===== src/rtl/lfsr_pkg.sv =====
// Shared types, defaults and helpers for the LFSR characterisation
// run controller and its step counter.
package lfsr_pkg;

   localparam int DEF_LFSR_W       = 16;
   localparam int DEF_CNT_W        = 17;
   localparam int DEF_DRAIN_CYCLES = 2;

   typedef enum logic [2:0] {
      S_IDLE  = 3'd0,
      S_LOAD  = 3'd1,
      S_RUN   = 3'd2,
      S_DRAIN = 3'd3,
      S_DONE  = 3'd4
   } run_state_t;

   function automatic logic is_zero_seed(
      input logic [63:0] s
   );
      return s == 64'd0;
   endfunction

endpackage


===== src/rtl/lfsr_run_ctrl_if.sv =====
// Bus between the run controller and the LFSR + MSB counter pair.
// master = controller side, slave = LFSR/counter side.
interface lfsr_run_ctrl_if
   import lfsr_pkg::*;
#(
   parameter int LFSR_W = DEF_LFSR_W,
   parameter int CNT_W  = DEF_CNT_W
);

   logic              lfsr_load;
   logic [LFSR_W-1:0] lfsr_seed;
   logic              lfsr_en;
   logic              max_tick;
   logic [LFSR_W-1:0] lfsr_state;
   logic [CNT_W-1:0]  count_in;

   modport master (
      output lfsr_load,
      output lfsr_seed,
      output lfsr_en,
      output max_tick,
      input  lfsr_state,
      input  count_in
   );

   modport slave (
      input  lfsr_load,
      input  lfsr_seed,
      input  lfsr_en,
      input  max_tick,
      output lfsr_state,
      output count_in
   );

endinterface


===== src/rtl/lfsr_run_ctrl_step_counter.sv =====
// Saturating (W+1)-bit step counter with clear, enable and terminal flag.
// The terminal value 2^W is the only reachable value with the MSB set.
module step_counter
   import lfsr_pkg::*;
#(
   parameter int W = DEF_LFSR_W
) (
   input  logic       clk,
   input  logic       reset,
   input  logic       clr,
   input  logic       en,
   output logic [W:0] q,
   output logic       term
);

   assign term = q[W];

   always_ff @(posedge clk) begin
      if (reset || clr) begin
         q <= '0;
      end else if (en && !term) begin
         q <= q + (W+1)'(1);
      end
   end

endmodule


===== src/rtl/lfsr_run_ctrl.sv =====
// Sequencer for one LFSR period measurement: load seed, step until the
// state returns to the seed, let the counter settle, latch the results.
module lfsr_run_ctrl
   import lfsr_pkg::*;
#(
   parameter int LFSR_W       = DEF_LFSR_W,
   parameter int CNT_W        = DEF_CNT_W,
   parameter int DRAIN_CYCLES = DEF_DRAIN_CYCLES
) (
   input  logic              clk,
   input  logic              reset,
   input  logic              start,
   input  logic              abort,
   input  logic [LFSR_W-1:0] seed,
   lfsr_run_ctrl_if.master   lb,
   output logic              busy,
   output logic              done,
   output logic [CNT_W-1:0]  result,
   output logic [LFSR_W:0]   steps,
   output logic              err
);

   localparam int DW = $clog2(DRAIN_CYCLES + 1);

   run_state_t        state;
   run_state_t        state_n;
   logic [LFSR_W-1:0] seed_q;
   logic [LFSR_W:0]   steps_q;
   logic              term;
   logic [DW-1:0]     dcnt;
   logic              dlast;
   logic              hit;
   logic              in_run;
   logic              kill;
   logic              accept;
   logic              zero_req;
   logic              run_en;
   logic              timeout;
   logic              latch;

   step_counter #(
      .W (LFSR_W)
   ) u_steps (
      .clk   (clk),
      .reset (reset),
      .clr   (accept),
      .en    (run_en),
      .q     (steps_q),
      .term  (term)
   );

   assign in_run = (state == S_LOAD) ||
                   (state == S_RUN) ||
                   (state == S_DRAIN);
   assign kill   = abort && in_run;
   assign hit    = (steps_q != '0) &&
                   (lb.lfsr_state == seed_q);
   assign dlast  = (dcnt == DW'(DRAIN_CYCLES - 1));

   always_ff @(posedge clk) begin
      if (reset) begin
         state <= S_IDLE;
      end else begin
         state <= state_n;
      end
   end

   always_comb begin
      state_n  = state;
      accept   = 1'b0;
      zero_req = 1'b0;
      run_en   = 1'b0;
      timeout  = 1'b0;
      latch    = 1'b0;
      unique case (state)
         S_IDLE: begin
            if (start) begin
               if (is_zero_seed(64'(seed))) begin
                  zero_req = 1'b1;
               end else begin
                  accept  = 1'b1;
                  state_n = S_LOAD;
               end
            end
         end
         S_LOAD: state_n = S_RUN;
         S_RUN: begin
            // hit wins over the timeout when both land together
            if (hit) begin
               state_n = S_DRAIN;
            end else if (term) begin
               timeout = 1'b1;
               state_n = S_DRAIN;
            end else begin
               run_en = 1'b1;
            end
         end
         S_DRAIN: begin
            if (dlast) begin
               latch   = 1'b1;
               state_n = S_DONE;
            end
         end
         S_DONE:  state_n = S_IDLE;
         default: state_n = S_IDLE;
      endcase
      if (kill) begin
         state_n = S_IDLE;
         timeout = 1'b0;
         latch   = 1'b0;
      end
   end

   always_ff @(posedge clk) begin
      if (reset) begin
         dcnt <= '0;
      end else if (state == S_DRAIN) begin
         dcnt <= dcnt + DW'(1);
      end else begin
         dcnt <= '0;
      end
   end

   always_ff @(posedge clk) begin
      if (reset) begin
         seed_q <= '0;
         err    <= 1'b0;
         result <= '0;
         steps  <= '0;
      end else begin
         if (accept) begin
            seed_q <= seed;
            err    <= 1'b0;
         end else if (zero_req || timeout) begin
            err <= 1'b1;
         end
         if (latch) begin
            result <= lb.count_in;
            steps  <= steps_q;
         end
      end
   end

   // counter has no reset of its own, so hold it clear through reset
   assign lb.max_tick  = reset || (state == S_LOAD);
   assign lb.lfsr_load = (state == S_LOAD);
   assign lb.lfsr_seed = seed_q;
   assign lb.lfsr_en   = run_en;
   assign busy         = in_run;
   assign done         = (state == S_DONE);

endmodule


===== src/flat_wrapper.sv =====
// flat-port wrapper written by rule: the top's interface ports become plain ports
module lfsr_run_ctrl_flat import lfsr_pkg::*;
#(
   parameter int LFSR_W       = DEF_LFSR_W,
   parameter int CNT_W        = DEF_CNT_W,
   parameter int DRAIN_CYCLES = DEF_DRAIN_CYCLES
)
  (clk, reset, start, abort, seed, busy, done, result, steps, err, lb_lfsr_load, lb_lfsr_seed, lb_lfsr_en, lb_max_tick, lb_lfsr_state, lb_count_in);
  lfsr_run_ctrl_if #(.LFSR_W(LFSR_W), .CNT_W(CNT_W)) lb_i ();
  input  logic clk;
  input  logic reset;
  input  logic start;
  input  logic abort;
  input  logic [LFSR_W-1:0] seed;
  output logic busy;
  output logic done;
  output logic [CNT_W-1:0] result;
  output logic [LFSR_W:0] steps;
  output logic err;
  output wire logic [$bits(lb_i.lfsr_load)-1:0] lb_lfsr_load;
  output wire logic [$bits(lb_i.lfsr_seed)-1:0] lb_lfsr_seed;
  output wire logic [$bits(lb_i.lfsr_en)-1:0] lb_lfsr_en;
  output wire logic [$bits(lb_i.max_tick)-1:0] lb_max_tick;
  input wire logic [$bits(lb_i.lfsr_state)-1:0] lb_lfsr_state;
  input wire logic [$bits(lb_i.count_in)-1:0] lb_count_in;
  assign lb_lfsr_load = lb_i.lfsr_load;
  assign lb_lfsr_seed = lb_i.lfsr_seed;
  assign lb_lfsr_en = lb_i.lfsr_en;
  assign lb_max_tick = lb_i.max_tick;
  assign lb_i.lfsr_state = lb_lfsr_state;
  assign lb_i.count_in = lb_count_in;
  lfsr_run_ctrl #(.LFSR_W(LFSR_W), .CNT_W(CNT_W), .DRAIN_CYCLES(DRAIN_CYCLES)) u_core (.clk(clk), .reset(reset), .start(start), .abort(abort), .seed(seed), .lb(lb_i), .busy(busy), .done(done), .result(result), .steps(steps), .err(err));
endmodule

===== config.mk =====
export PLATFORM = ihp-sg13g2
export DESIGN_NAME = lfsr_run_ctrl_flat
export DESIGN_NICKNAME = d
export VERILOG_FILES = /design/src/rtl/lfsr_pkg.sv /design/src/rtl/lfsr_run_ctrl_if.sv /design/src/rtl/lfsr_run_ctrl_step_counter.sv /design/src/rtl/lfsr_run_ctrl.sv /design/src/flat_wrapper.sv
export SDC_FILE = /design/constraint.sdc
export NUM_CORES = 1
export LEC_CHECK = 0
export CORE_AREA = 24 24 190 160
export DETAILED_ROUTE_END_ITERATION = 6
export DIE_AREA = 0 0 214 184
export DONT_BUFFER_PORTS = 1
export SETUP_SLACK_MARGIN = 0.2
export SYNTH_ARGS = -nofsm -noshare
export SYNTH_HDL_FRONTEND = slang
export SYNTH_SLANG_ARGS = --single-unit

===== constraint.sdc =====
create_clock -name clk -period 1.45 [get_ports clk]
set_clock_uncertainty 0.2 [all_clocks]
set_input_delay 0.2175 -clock clk [delete_from_list [all_inputs] [get_ports clk]]
set_output_delay 0.2175 -clock clk [all_outputs]
set_load 0.02 [all_outputs]

* Yosys cells after proc, flatten, opt, wreduce, memory -nomap -nowiden
Cells that the tools add are included.
W data, S select, Z words.
** Storage, ports and cells
- Register bits after elaboration :: 73
- Input bits :: 53
- Output and inout port bits :: 56
- Logic and storage cells :: 58
** Cells by class
- Mux-type cells :: 22
- Reduce and logical (&&, ||, !) cells :: 16
- Bitwise gates (word level) :: 1
- Add/sub/neg operators :: 2
- Equality and inequality tests :: 10
** Operators with widths (number)
- $add A17 B1 Y17 const B :: 1
- $reduce_bool A17 Y1 :: 1
- $eq A16 B16 Y1 :: 1
- $logic_not A16 Y1 :: 1
- $mux W1 :: 16
- $mux W3 :: 5
- $pmux W3 S4 :: 1
- $eq A3 B2 Y1 const B :: 2
- $reduce_or A2 Y1 :: 3
- $logic_or A1 B1 Y1 :: 5
- $ne A2 B2 Y1 const B :: 2
- $reduce_and A4 Y1 :: 1
- $eq A3 B1 Y1 const B :: 1
- $eq A3 B3 Y1 const B :: 1
- $logic_and A1 B1 Y1 :: 3
- $logic_not A3 Y1 :: 1
- $ne A3 B2 Y1 const B :: 1
- $add A2 B1 Y2 const B :: 1
- $eq A2 B1 Y1 const B :: 1
- $ne A2 B1 Y1 const B :: 1
- $logic_not A1 Y1 :: 1
- $not A1 Y1 :: 1

* Logic depth before layout (Yosys ltp)
Gate-level depths: netlist (run 1).
- Word-level depth :: 6
- Mapped depth :: 8

* Hierarchy
Synthesis (run 1) repeated with hierarchy kept, for this count alone.
** Second synthesis, totals
- Cell total of the unflattened synthesis :: 400
- Area, all modules :: 6970.9 µm²
** By module, submodules not included
- lfsr_run_ctrl :: area an instance 5352.5 µm², cells each 303, times used 1
- step_counter :: area an instance 1618.4 µm², cells each 97, times used 1

* Worst setup path after synthesis (run 1)
Ideal clock, no wire load.
- Path kind :: register -> register
- Start :: register u_core.seed_q[3] (netlist: u_core.lb.lfsr_seed[3])
- End :: register u_core.u_steps.q[14]
- Clock period less this slack :: 1540 ps
- Setup slack :: -90 ps
- Buffers on the path :: 2
- Arrival time :: 1215 ps
- Cell stages (with the launch flop) :: 9
- Data required time :: 1125 ps
- Path through :: dfrbpq_1 > xor2_1 > nor4_1 > nand4_1 > buf_4 > o21ai_1 > buf_8 > or3_1 > a21oi_2
** Between the ends
- Longest elaborated chain between the ends :: 5
** Ends and longest elaborated chain
- start, declared :: line lfsr_run_ctrl.sv:27 : logic [LFSR_W-1:0] seed_q;
- start signal, assigned :: line lfsr_run_ctrl.sv:126 : seed_q <= '0;
- start signal, assigned :: line lfsr_run_ctrl.sv:132 : seed_q <= seed;
- $eq A16 B16 Y1 :: line lfsr_run_ctrl.sv:57 : (lb.lfsr_state == seed_q);
- $logic_and A1 B1 Y1 :: line lfsr_run_ctrl.sv:56 : assign hit = (steps_q != '0) &&
- $mux W1 :: line lfsr_run_ctrl.sv:89 : if (hit) begin
- $mux W1 :: line lfsr_run_ctrl.sv:75 : unique case (state)
- $logic_and A1 B1 Y1 :: line lfsr_run_ctrl_step_counter.sv:21 : end else if (en && !term) begin
- end signal, assigned :: line lfsr_run_ctrl_step_counter.sv:22 : q <= q + (W+1)'(1);
- end, declared :: line lfsr_run_ctrl_step_counter.sv:12 : output logic [W:0] q,
No other way between the ends.
A chain may end at the register's enable or synchronous reset.

* Worst setup path in the final report (run 1)
- Start :: register u_core.seed_q[11] (netlist: u_core.lb.lfsr_seed[11])
- End :: output port lb_lfsr_en
** Between the ends
- Longest elaborated chain between the ends :: 4
** Ends and longest elaborated chain
- $eq A16 B16 Y1 :: line lfsr_run_ctrl.sv:57
- $logic_and A1 B1 Y1 :: line lfsr_run_ctrl.sv:56
- $mux W1 :: line lfsr_run_ctrl.sv:89
- $mux W1 :: line lfsr_run_ctrl.sv:75
- end, declared :: line flat_wrapper.sv:22 : output wire logic [$bits(lb_i.lfsr_en)-1:0] lb_lfsr_en;
No other way between the ends.

==> key figures, run 1 <==
STA
  – Max-fanout violation count: 3
  – Final hold slack: 0.0796 ns
  – Tcrit/Tclk final: 120%
  – Slew at the pin closest to its max-slew limit: 0.219 ns
  – Fmax: 574 MHz
  – Final worst setup slack: -0.293 ns
  – Fin crit period: 1.74 ns
  – Max-slew violation total from the final report: 0
  – Hold Violations, Final: 0
  – Relative slew slack: 91.2%
  – Final setup violation count: 20
  – RSZ-0062 raised after global routing: yes

Critical path
  – R2r startpoint: u_core.lb.lfsr_seed[11]
  – Critical path arrival: 1.33 ns
  – Most frequent CP cell: buf_2
  – Buf/Inv on CP: 3
  – CP cell instances: xor2_1 -> nor4_1 -> buf_2 -> nand4_1 -> buf_2 -> nor2_2 -> nor3_2 -> buf_8
  – End point of the critical path: lb_lfsr_en
  – Largest stage delay on the critical path: 0.19 ns
  – Setup crit end kind: primary output
  – Max stage delay cell, worst path: dfrbpq_2
  – Worst Path Class, Setup: reg2out
  – Critical Path RT: roughly 1 ns
  – Startpoint types: flip-flop
  – Cell depth of the worst setup path: 8
  – Reg-to-Reg End: u_core.u_steps.q[8]
  – Critical path origin: u_core.lb.lfsr_seed[11]
  – R2R cell count: 10
  – CP top delay family: simple AND/OR/NAND/NOR gates
  – Reg2reg setup slack: -0.29 ns
  – Worst Path Max Fanout: 2

Synthesis
  – Main area contributors after synthesis: dfrbpq_1, nand2_1, a21oi_1
  – Syn Area/Cell: roughly 17 um2
  – Most common cell in the netlist: nand2_1
  – Mapped cell area: 0.00649 mm2
  – Cells after synthesis: 386
  – Primary FF master, synth: dfrbpq_1
  – Seq/Total Area, Yosys: a little under three fifths
  – Synth warn: 1
  – Synth unique cells: 33
  – FF+latch count, synth: between 70 and 80
  – Area leader, netlist: dfrbpq_1
  – Area share of the largest cell type after synthesis: between 50% and 60%
  – Commonest cells in the netlist: nand2_1, dfrbpq_1, a21oi_1

Outcome
  – Failing checks: max-fanout violations, negative setup slack
  – Status: finished, violations left

Place
  – Pre-CTS WS: -0.338 ns
  – I/O Buffers: 0
  – RePlAce Congestion: 0.579
  – HPWL Detailed: around 12,000 um

Pwr
  – Design Power: 5.65 mW
  – PD cells: 559 mW/mm2
  – VDD IR-drop max: 19.2 mV
  – Static Leak: 816 nW

Floorplanning
  – Core area: roughly 0.022 mm2
  – Tap Count: 0
  – Top-Level Pins: 109
  – Starting Density: about 30%
  – Die footprint: 0.0394 mm2
  – Core Rows: 35
  – Die W: 214 um
  – Vert. Die Dim: 184 um

Run
  – Max Cap Viol: 0

Global route
  – Initial antenna violation count: 0
  – Largest net degree at the start of global routing: 55
  – Total GRT Usage: 5.47%
  – GR Overflow Total: 0
  – First-pass GRT wire length: 23,600 um
  – Vias in the first global route: 3,203

CTS
  – Sink Count: 73
  – Later-pin clock latency in the skew report: about 0.29 ns
  – Clk slew on worst S/H paths: 0.03 ns
  – Longest Clk Path Bufs: 2
  – H-Tree Depth: 4
  – Root Driver: buf_8
  – Total CTS buffers: 17
  – CTS tree: built

Routing
  – Drt drc: 0
  – DRT iter0 DRCs: between 150 and 200
  – Vias per cell: 5.52
  – Via Count: 3,402
  – Avg WL per Cell: 28.2 um
  – First drt pass iteration count: 4
  – WL final: 17,300 um
  – Final ANT Viol Nets: 0

Cells and area
  – Diodes inserted: 0
  – Layout area overhead: 55.5%
  – Share of cells above drive strength 1: 26.5%
  – Final #Nets: 656

Min path
  – Worst min path class: in2reg
==> cell type report <==
type,instances,area [um2]
clock inverter,7,38.1
fill,1283,11800
tie,73,530
sequential,73,3610
clock buffer,25,807
inverter,8,63.5
multi-input combinational,283,3020
timing repair buffer,147,2030
==> worst register-to-register path, stage by stage, from the launching register on <==
cell and delay [ns]:
dfrbpq_2 0.19, xor2_1 0.10, nor4_1 0.15, buf_2 0.11, nand4_1 0.14, buf_2 0.13, buf_1 0.08, o21ai_1 0.18
buf_4 0.18, or3_2 0.10, a21oi_1 0.06
==> report_power, final <==
part / switching, mW / internal, mW / total (mW)
Clock: 0.718 / 1.72 / 2.44
Sequential: 0.0214 / 2.78 / 2.81
Combinational: 0.201 / 0.199 / 0.401
Total: 0.940 / 4.71 / 5.65
==> flip-flops by register name (all words and copies together), names as in the netlist <==
name                 cells
u_core.dcnt              2
u_core.lb.lfsr_seed     16
u_core.steps            17
u_core.u_steps.q        17
u_core.result           17
u_core.state             3
u_core.err               1
==> worst min-delay path by stage <==
stage                   start          endpoint  slack (ns)  depth (start not counted)
2_1_floorplan  u_core.dcnt[0]    u_core.dcnt[0]        0.04                          1
3_3_place_gp   u_core.dcnt[0]    u_core.dcnt[0]        0.05                          1
3_5_place_dp   u_core.dcnt[0]    u_core.dcnt[0]        0.06                          1
4_1_cts                 reset  u_core.steps[13]       -0.21                          1
5_1_grt                 abort   u_core.state[2]        0.09                          2
6_report                abort   u_core.state[2]        0.08                          2
==> timing repair <==
item	in CTS	in global routing
setup buffers	16	12
hold buffers	12	26
resized for setup	38	94
endpoints found under the hold margin	60	55
gates cloned	0	0
setup endpoints to repair	74	72
pin swaps	17	39
==> layer usage <==
metal / GRT usage [%] / up-vias / routed length, um
Metal1: - / 1765 / -
Metal5: 0 / - / 1
Metal4: 0 / 2 / 384
Metal3: 8.33 / 80 / 7240
Metal2: 14.2 / 1555 / 9720
==> metrics by stage <==
stage               util [%]  setup TNS, ns  area [um2]  std cells
floorplan                  -         -0.491        7130        458
global placement        34.6          -5.62        7580        518
detailed placement      34.6          -4.96        7580        518
CTS                     40.8          -3.71        8940        578
global route            46.1          -6.06       10100        616
finish                  46.1          -3.88       10100        616
==> layout by cell type, fill, tap and decap left out, types with 8 or more instances in the layout <==
master / Yosys / routed
a21oi_1: 61 / 41
a21oi_2: 2 / 22
buf_1: 16 / 73
buf_16: 0 / 23
buf_2: 2 / 17
buf_8: 2 / 21
dfrbpq_1: 73 / 56
dfrbpq_2: 0 / 17
dlygate4sd3_1: 0 / 35
inv_1: 8 / 12
nand2_1: 91 / 65
nand2_2: 0 / 26
nand3_1: 21 / 21
nand4_1: 8 / 8
nor2_1: 15 / 9
nor4_2: 2 / 12
o21ai_1: 13 / 13
tiehi: 1 / 73
xor2_1: 19 / 19
==> cells by family (layout without fill, tap and decap cells) <==
| kind of cell | after synthesis | in the layout | synth area share [%] |
|---|---|---|---|
| simple gates | 182 | 182 | 24.7 |
| xor+xnor | 21 | 21 | 4.69 |
| compound gates | 78 | 78 | 11.2 |
| mux | 2 | 2 | 0.559 |
| flops | 73 | 73 | 55.1 |
| other cells | 1 | 73 | 0.112 |
| buf+inv | 29 | 187 | 3.69 |
No activity file was read; power rests on OpenSTA's default activity.
==> inputs of run 2 (changes only) <==
--- a/config.mk
+++ b/config.mk
@@ -6,4 +6,5 @@
 export NUM_CORES = 1
 export LEC_CHECK = 0
+export CAP_MARGIN = 0
 export CORE_AREA = 24 24 190 160
 export DETAILED_ROUTE_END_ITERATION = 6
--- a/constraint.sdc
+++ b/constraint.sdc
@@ -3,3 +3,3 @@
 set_input_delay 0.2175 -clock clk [delete_from_list [all_inputs] [get_ports clk]]
 set_output_delay 0.2175 -clock clk [all_outputs]
-set_load 0.02 [all_outputs]
+set_load 0.01 [all_outputs]
==> run 2 against run 1 <==
  * The run ends with negative hold slack, max-fanout violations, negative setup slack unresolved
  * Cell count decreased by 3.2%
  * Hold slack worse by 0.30 ns
  * Core utilization rose by 0.31 points
  * Sequential power about the same
  * First-iteration DRC count decreased by 7.7%
  * Fmax up 1.1%
  * Critical path depth stayed put
  * Die area is the same
  * Critical path type unchanged
  * Largest power group unchanged
  * Count of clock-buffer cells in the layout down 8
  * Largest cell class unchanged
  * Sequential cell count is the same
  * Wire length is 2.8% lower
==> key figures, run 2 (synthesis gave the netlist of run 1 again) <==
Floorplanning
  – Starting Density: 29.6% (unchanged)
  – Vert. Die Dim: 184 um (unchanged)
  – Top-Level Pins: 109 (unchanged)
  – Core area: 0.0219 mm2 (unchanged)
  – Core Rows: 35 (unchanged)
  – Tap Count: 0 (unchanged)
  – Die W: 214 um (unchanged)
  – Die footprint: 0.0394 mm2 (unchanged)

STA
  – Tcrit/Tclk final: 119% (was 120%)
  – Final hold slack: -0.217 ns (was 0.0796 ns)
  – Relative slew slack: 92.5% (was 91.2%)
  – Final worst setup slack: -0.275 ns (was -0.293 ns)
  – Max-slew violation total from the final report: 0 (unchanged)
  – Slew at the pin closest to its max-slew limit: 0.187 ns (was 0.219 ns)
  – Fmax: 580 MHz (was 574 MHz)
  – Final setup violation count: 20 (unchanged)
  – Fin crit period: 1.73 ns (was 1.74 ns)
  – Max-fanout violation count: 1 (was 3)
  – RSZ-0062 raised after global routing: yes (unchanged)
  – Setup TNS: -3.46 ns (was -3.88 ns)
  – Hold Violations, Final: 58 (was 0)

Global route
  – First-pass GRT wire length: 24,600 um (was 23,600 um)
  – GR Overflow Total: 0 (unchanged)
  – Grt Metal4 use: 0.124% (was 0%)
  – Grt peak-use layer: Metal2 (unchanged)
  – GR Layer Usage Metal3: 8.85% (was 8.33%)
  – Initial antenna violation count: 0 (unchanged)
  – Total GRT Usage: 5.60% (was 5.47%)
  – Largest net degree at the start of global routing: 55 (unchanged)
  – Routing usage on Metal2: 14.0% (was 14.2%)
  – Vias in the first global route: 3,434 (was 3,203)

Routing
  – Via Count: 3,325 (was 3,402)
  – Avg WL per Cell: 28.3 um (was 28.2 um)
  – DRT iter0 DRCs: 179 (was 194)
  – Vias per cell: 5.58 (was 5.52)
  – First drt pass iteration count: 4 (unchanged)
  – Final ANT Viol Nets: 0 (unchanged)
  – WL final: 16,900 um (was 17,300 um)
  – Drt drc: 0 (unchanged)

Cells and area
  – Leading cell type in the layout, fill and taps excluded: tiehi
  – Layout area overhead: 56.6% (was 55.5%)
  – Top flop regs: u_core.result: 17 flops, u_core.steps: 17 flops, u_core.u_steps.q: 17 flops (unchanged)
  – Fill cells: 1,260 (was 1,283)
  – Commonest cells after routing, fill and taps aside: tiehi, dfrbpq_1, nand2_2, buf_1, a21oi_2 (was buf_1, tiehi, nand2_1, dfrbpq_1, a21oi_1)
  – Diodes inserted: 0 (unchanged)
  – Final #Nets: 644 (was 656)
  – Share of cells above drive strength 1: 33.7% (was 26.5%)

Pwr
  – Cell internal pwr: 4.59 mW (was 4.71 mW)
  – Design Power: 5.44 mW (was 5.65 mW)
  – Reg power frac: 51.4% (was 49.7%)
  – VDD IR-drop max: 13.6 mV (was 19.2 mV)
  – Clk pwr share: 43.0% (was 43.2%)
  – Switching share of total power: 15.7% (was 16.6%)
  – PD cells: 535 mW/mm2 (was 559 mW/mm2)
  – NetSw: 0.854 mW (was 0.940 mW)
  – Comb pwr share: 5.5% (was 7.1%)
  – Static Leak: 815 nW (was 816 nW)

Outcome
  – Failing checks: negative hold slack, max-fanout violations, negative setup slack (was max-fanout violations, negative setup slack)
  – Status: finished, violations left (unchanged)

CTS
  – Later-pin clock latency in the skew report: 0.29 ns (about the same)
  – CTS tree: built (unchanged)
  – Sink Count: 73 (unchanged)
  – Root Driver: buf_8 (unchanged)
  – H-Tree Depth: 4 (unchanged)
  – Longest Clk Path Bufs: 2 (unchanged)
  – Total CTS buffers: 17 (unchanged)
  – Clk slew on worst S/H paths: 0.03 ns (about the same)

Place
  – I/O Buffers: 0 (unchanged)
  – HPWL Detailed: 12,500 um (was 12,200 um)
  – Pre-CTS WS: -0.258 ns (was -0.338 ns)
  – RePlAce Congestion: 0.598 (was 0.579)

Critical path
  – Worst Path Class, Setup: reg2out (unchanged)
  – Worst Path Max Fanout: 2 (unchanged)
  – Critical path arrival: 1.31 ns (was 1.33 ns)
  – Startpoint types: flip-flop (unchanged)
  – Setup crit end kind: primary output (unchanged)
  – Critical Path RT: 1.03 ns (about the same)
  – R2r startpoint: u_core.lb.lfsr_seed[13] (was u_core.lb.lfsr_seed[11])
  – Critical path origin: u_core.lb.lfsr_seed[13] (was u_core.lb.lfsr_seed[11])

Min path
  – Worst min path class: in2reg (unchanged)
  – Hold Startpoint: reset (was abort)

Run
  – Max Cap Viol: 0 (unchanged)
[run 2: cell count changes in the layout (fill, tap and decap cells not counted), sizes merged]
cell and change:
buf -14, dlygate4sd3 -5, dlygate4sd2 -1
[run 2: final cells by class]
cell class | count | area (um2) | share of cell area [%]
clock inverters | 7 | 38.1 | 0.375
inverters | 8 | 52.6 | 0.518
multi-input cells | 283 | 3250 | 32.0
repair buffers | 135 | 1960 | 19.2
tie cells | 73 | 530 | 5.21
flip-flops and latches | 73 | 3590 | 35.3
clock buffers | 17 | 749 | 7.37
[run 2: through the flow]
stage,instances,hold WS (ns),util [%],area [um2]
after floorplan,458,0.0423,-,7070
after detailed placement,514,0.0557,34.2,7480
after CTS,574,-0.211,42.7,9340
after global placement,514,0.0542,34.2,7480
after global routing,596,-0.213,46.4,10200
final,596,-0.217,46.4,10200
[run 2: worst paths after layout]
kind,endpoint,slack [ns],depth (start not counted)
setup / recovery,lb_lfsr_en,-0.28,8
hold / removal,u_core.steps[10],-0.22,1
setup reg to reg,u_core.u_steps.q[9],-0.23,10
hold reg to reg,u_core.dcnt[0],0.07,1
[run 2: power groups by stage]
| stage | logic, mW | registers, mW | clock network, mW |
|---|---|---|---|
| global placement | 0.190 | 2.82 | 0 |
| detailed placement | 0.195 | 2.82 | 0 |
| finish | 0.300 | 2.80 | 2.34 |
| global route | 0.327 | 2.80 | 2.47 |
| CTS | 0.255 | 2.80 | 2.39 |
| floorplan | 0.132 | 2.82 | 0 |
[run 2: routing by layer]
layer / up-vias / routed length (um) / part of all wire, %
Metal2: 1525 / 9130 / 54
Metal4: 0 / 327 / 1.9
Metal3: 66 / 7410 / 44
Metal1: 1734 / - / -
Metal5: - / 0 / 0
[run 2: critical path, cell delays in order (launching register included)]
cell      delay [ns]
dfrbpq_1        0.19
xor2_1          0.11
nor4_2          0.18
buf_2           0.11
nand4_1         0.11
buf_2           0.11
nor2_2          0.07
nor3_2          0.05
buf_4           0.09
[run 2: timing repair]
action                                 in CTS  in global routing
gates resized for setup                   102                 85
gates cloned                                0                  0
setup endpoints to repair                  74                 70
endpoints found under the hold margin      59                 52
pin swaps                                  47                 29
hold buffers                               17                 13
setup buffers                              19                  9
==> inputs of run 3 (changes only) <==
Settings changed: PLACE_DENSITY set to 0.55.
==> run 3 against run 2 <==
  * The run still ends with negative hold slack, max-fanout violations, negative setup slack unresolved
  * Count of clock-buffer cells in the layout increased by 8
  * Largest cell class unchanged
  * Core utilization increased by 0.31 points
  * Final area increased by 0.66%
  * Largest power group unchanged
==> key figures, run 3 (synthesis gave the netlist of run 1 again) <==
Place
  – Pre-CTS WS: -0.204 ns (was -0.258 ns)
  – RePlAce Congestion: 0.575 (was 0.598)
  – HPWL Detailed: 12,300 um (was 12,500 um)
  – Placed standard-cell area: 0.00762 mm2 (was 0.00748 mm2)
  – I/O Buffers: 0 (unchanged)

Floorplanning
  – Top-Level Pins: 109 (unchanged)
  – Starting Density: 29.6% (unchanged)
  – Tap Count: 0 (unchanged)
  – Core area: 0.0219 mm2 (unchanged)
  – Core Rows: 35 (unchanged)
  – Die W: 214 um (unchanged)
  – Vert. Die Dim: 184 um (unchanged)
  – Die footprint: 0.0394 mm2 (unchanged)

STA
  – Fin crit period: 1.71 ns (was 1.73 ns)
  – Max-fanout violation count: 1 (unchanged)
  – Max-slew violation total from the final report: 0 (unchanged)
  – Final setup violation count: 20 (unchanged)
  – Hold Violations, Final: 59 (was 58)
  – Fmax: 585 MHz (was 580 MHz)
  – Tcrit/Tclk final: 118% (was 119%)
  – Relative slew slack: 92.0% (was 92.5%)
  – Final hold slack: -0.220 ns (was -0.217 ns)
  – Final worst setup slack: -0.261 ns (was -0.275 ns)
  – Slew at the pin closest to its max-slew limit: 0.201 ns (was 0.187 ns)
  – RSZ-0062 raised after global routing: yes (unchanged)

Critical path
  – R2R cell count: 12 (was 10)
  – Worst Path Class, Setup: reg2out (unchanged)
  – Reg2reg setup slack: -0.25 ns (was -0.23 ns)
  – R2r startpoint: u_core.lb.lfsr_seed[15] (was u_core.lb.lfsr_seed[13])
  – Reg-to-Reg End: u_core.u_steps.q[11] (was u_core.u_steps.q[9])
  – Critical path origin: u_core.u_steps.q[15] (was u_core.lb.lfsr_seed[13])
  – Worst Path Max Fanout: 2 (unchanged)
  – Critical path arrival: 1.29 ns (was 1.31 ns)
  – Setup crit end kind: primary output (unchanged)
  – Startpoint types: flip-flop (unchanged)
  – Critical Path RT: 1.03 ns (about the same)
  – End point of the critical path: lb_lfsr_en (unchanged)

Global route
  – Vias in the first global route: 3,382 (was 3,434)
  – Total GRT Usage: 5.66% (was 5.60%)
  – Largest net degree at the start of global routing: 55 (unchanged)
  – Initial antenna violation count: 0 (unchanged)
  – GR Overflow Total: 0 (unchanged)
  – First-pass GRT wire length: 24,400 um (was 24,600 um)

Cells and area
  – Final #Nets: 650 (was 644)
  – Share of cells above drive strength 1: 33.6% (was 33.7%)
  – Final Cell Area: 0.0102 mm2 (about the same)
  – Layout area overhead: 57.6% (was 56.6%)
  – Leading cell type in the layout, fill and taps excluded: buf_1 (was tiehi)
  – Top flop regs: u_core.result: 17 flops, u_core.steps: 17 flops, u_core.u_steps.q: 17 flops (unchanged)
  – Diodes inserted: 0 (unchanged)
  – Commonest cells after routing, fill and taps aside: buf_1, tiehi, dfrbpq_1, nand2_2, a21oi_2 (was tiehi, dfrbpq_1, nand2_2, buf_1, a21oi_2)

CTS
  – Root Driver: buf_8 (unchanged)
  – Sink Count: 73 (unchanged)
  – Later-pin clock latency in the skew report: 0.30 ns (was 0.29 ns)
  – Clk slew on worst S/H paths: 0.03 ns (about the same)
  – Longest Clk Path Bufs: 2 (unchanged)
  – Total CTS buffers: 17 (unchanged)
  – CTS tree: built (unchanged)
  – H-Tree Depth: 4 (unchanged)

Routing
  – First drt pass iteration count: 4 (unchanged)
  – Final ANT Viol Nets: 0 (unchanged)
  – WL Metal3: 7470 um (was 7410 um)
  – Via Count: 3,216 (was 3,325)
  – Drt drc: 0 (unchanged)
  – Metal4 Wirelength: 105 um (was 327 um)
  – Avg WL per Cell: 27.8 um (was 28.3 um)
  – WL final: 17,000 um (was 16,900 um)
  – Metal2 WL: 9400 um (was 9130 um)
  – DRT iter0 DRCs: 153 (was 179)
  – Vias per cell: 5.27 (was 5.58)

Pwr
  – PD cells: 552 mW/mm2 (was 535 mW/mm2)
  – Reg power frac: 49.5% (was 51.4%)
  – Static Leak: 800 nW (was 815 nW)
  – Switching share of total power: 16.7% (was 15.7%)
  – VDD IR-drop max: 5.06 mV (was 13.6 mV)
  – Cell internal pwr: 4.71 mW (was 4.59 mW)
  – Comb pwr share: 6.8% (was 5.5%)
  – Clk pwr share: 43.8% (was 43.0%)
  – NetSw: 0.941 mW (was 0.854 mW)

Run
  – Max Cap Viol: 0 (unchanged)

Outcome
  – Failing checks: negative hold slack, max-fanout violations, negative setup slack (unchanged)
  – Status: finished, violations left (unchanged)

Min path
  – Worst min path class: in2reg (unchanged)
## run 3: power by group through the flow
stage / Combinational, mW / Clock, mW / Sequential (mW)
final: 0.381 / 2.47 / 2.79
after global placement: 0.201 / 0 / 2.82
after detailed placement: 0.205 / 0 / 2.82
after CTS: 0.327 / 2.53 / 2.79
after floorplan: 0.132 / 0 / 2.82
after global routing: 0.414 / 2.62 / 2.79
## run 3: worst min-delay path by stage
stage                               from                to  slack, ns  cells after the start
after floorplan           u_core.dcnt[0]    u_core.dcnt[0]       0.04                      1
after global placement    u_core.dcnt[0]    u_core.dcnt[0]       0.05                      1
after detailed placement  u_core.dcnt[0]    u_core.dcnt[0]       0.06                      1
after CTS                          reset  u_core.steps[14]      -0.22                      1
after global routing               reset  u_core.steps[11]      -0.21                      1
final                              reset  u_core.steps[12]      -0.22                      1
## run 3: area by class of cell
type / instances / area (um2)
repair buffers: 141 / 1950
inverters: 8 / 50.8
multi-input cells: 283 / 3270
clock buffers: 25 / 807
clock inverters: 7 / 38.1
tie cells: 73 / 530
flip-flops and latches: 73 / 3590
fillers: 1305 / 11700
## run 3: critical path: stages (launching register included)
cell and delay (ns):
dfrbpq_1 0.19, nor4_2 0.17, nand4_1 0.17, nor4_2 0.15, nor2_2 0.09, nor3_2 0.11
buf_4 0.13
## run 3: routing by layer
layer / up-vias / part of all wire, % / global-route usage, %
Metal1: 1751 / - / -
Metal2: 1443 / 55 / 13.9
Metal3: 22 / 44 / 9.26
Metal4: 0 / 0.62 / 0
Metal5: - / 0 / 0
## run 3: stage by stage
step	total power [mW]	TNS, ns	cells	utilization [%]
2_1_floorplan	2.96	-0.355	458	-
3_3_place_gp	3.02	-2.57	520	34.8
3_5_place_dp	3.02	-2.84	520	34.8
4_1_cts	5.65	-3.14	599	44.4
5_1_grt	5.83	-4.78	610	46.7
6_report	5.65	-3.23	610	46.7
## run 3: repair_timing
action / CTS / global route
setup buffers: 24 / 7
pin swaps: 43 / 44
endpoints found under the hold margin: 56 / 51
endpoints found under the setup margin: 72 / 74
hold buffers: 23 / 4
gates cloned: 0 / 0
gates resized for setup: 109 / 73
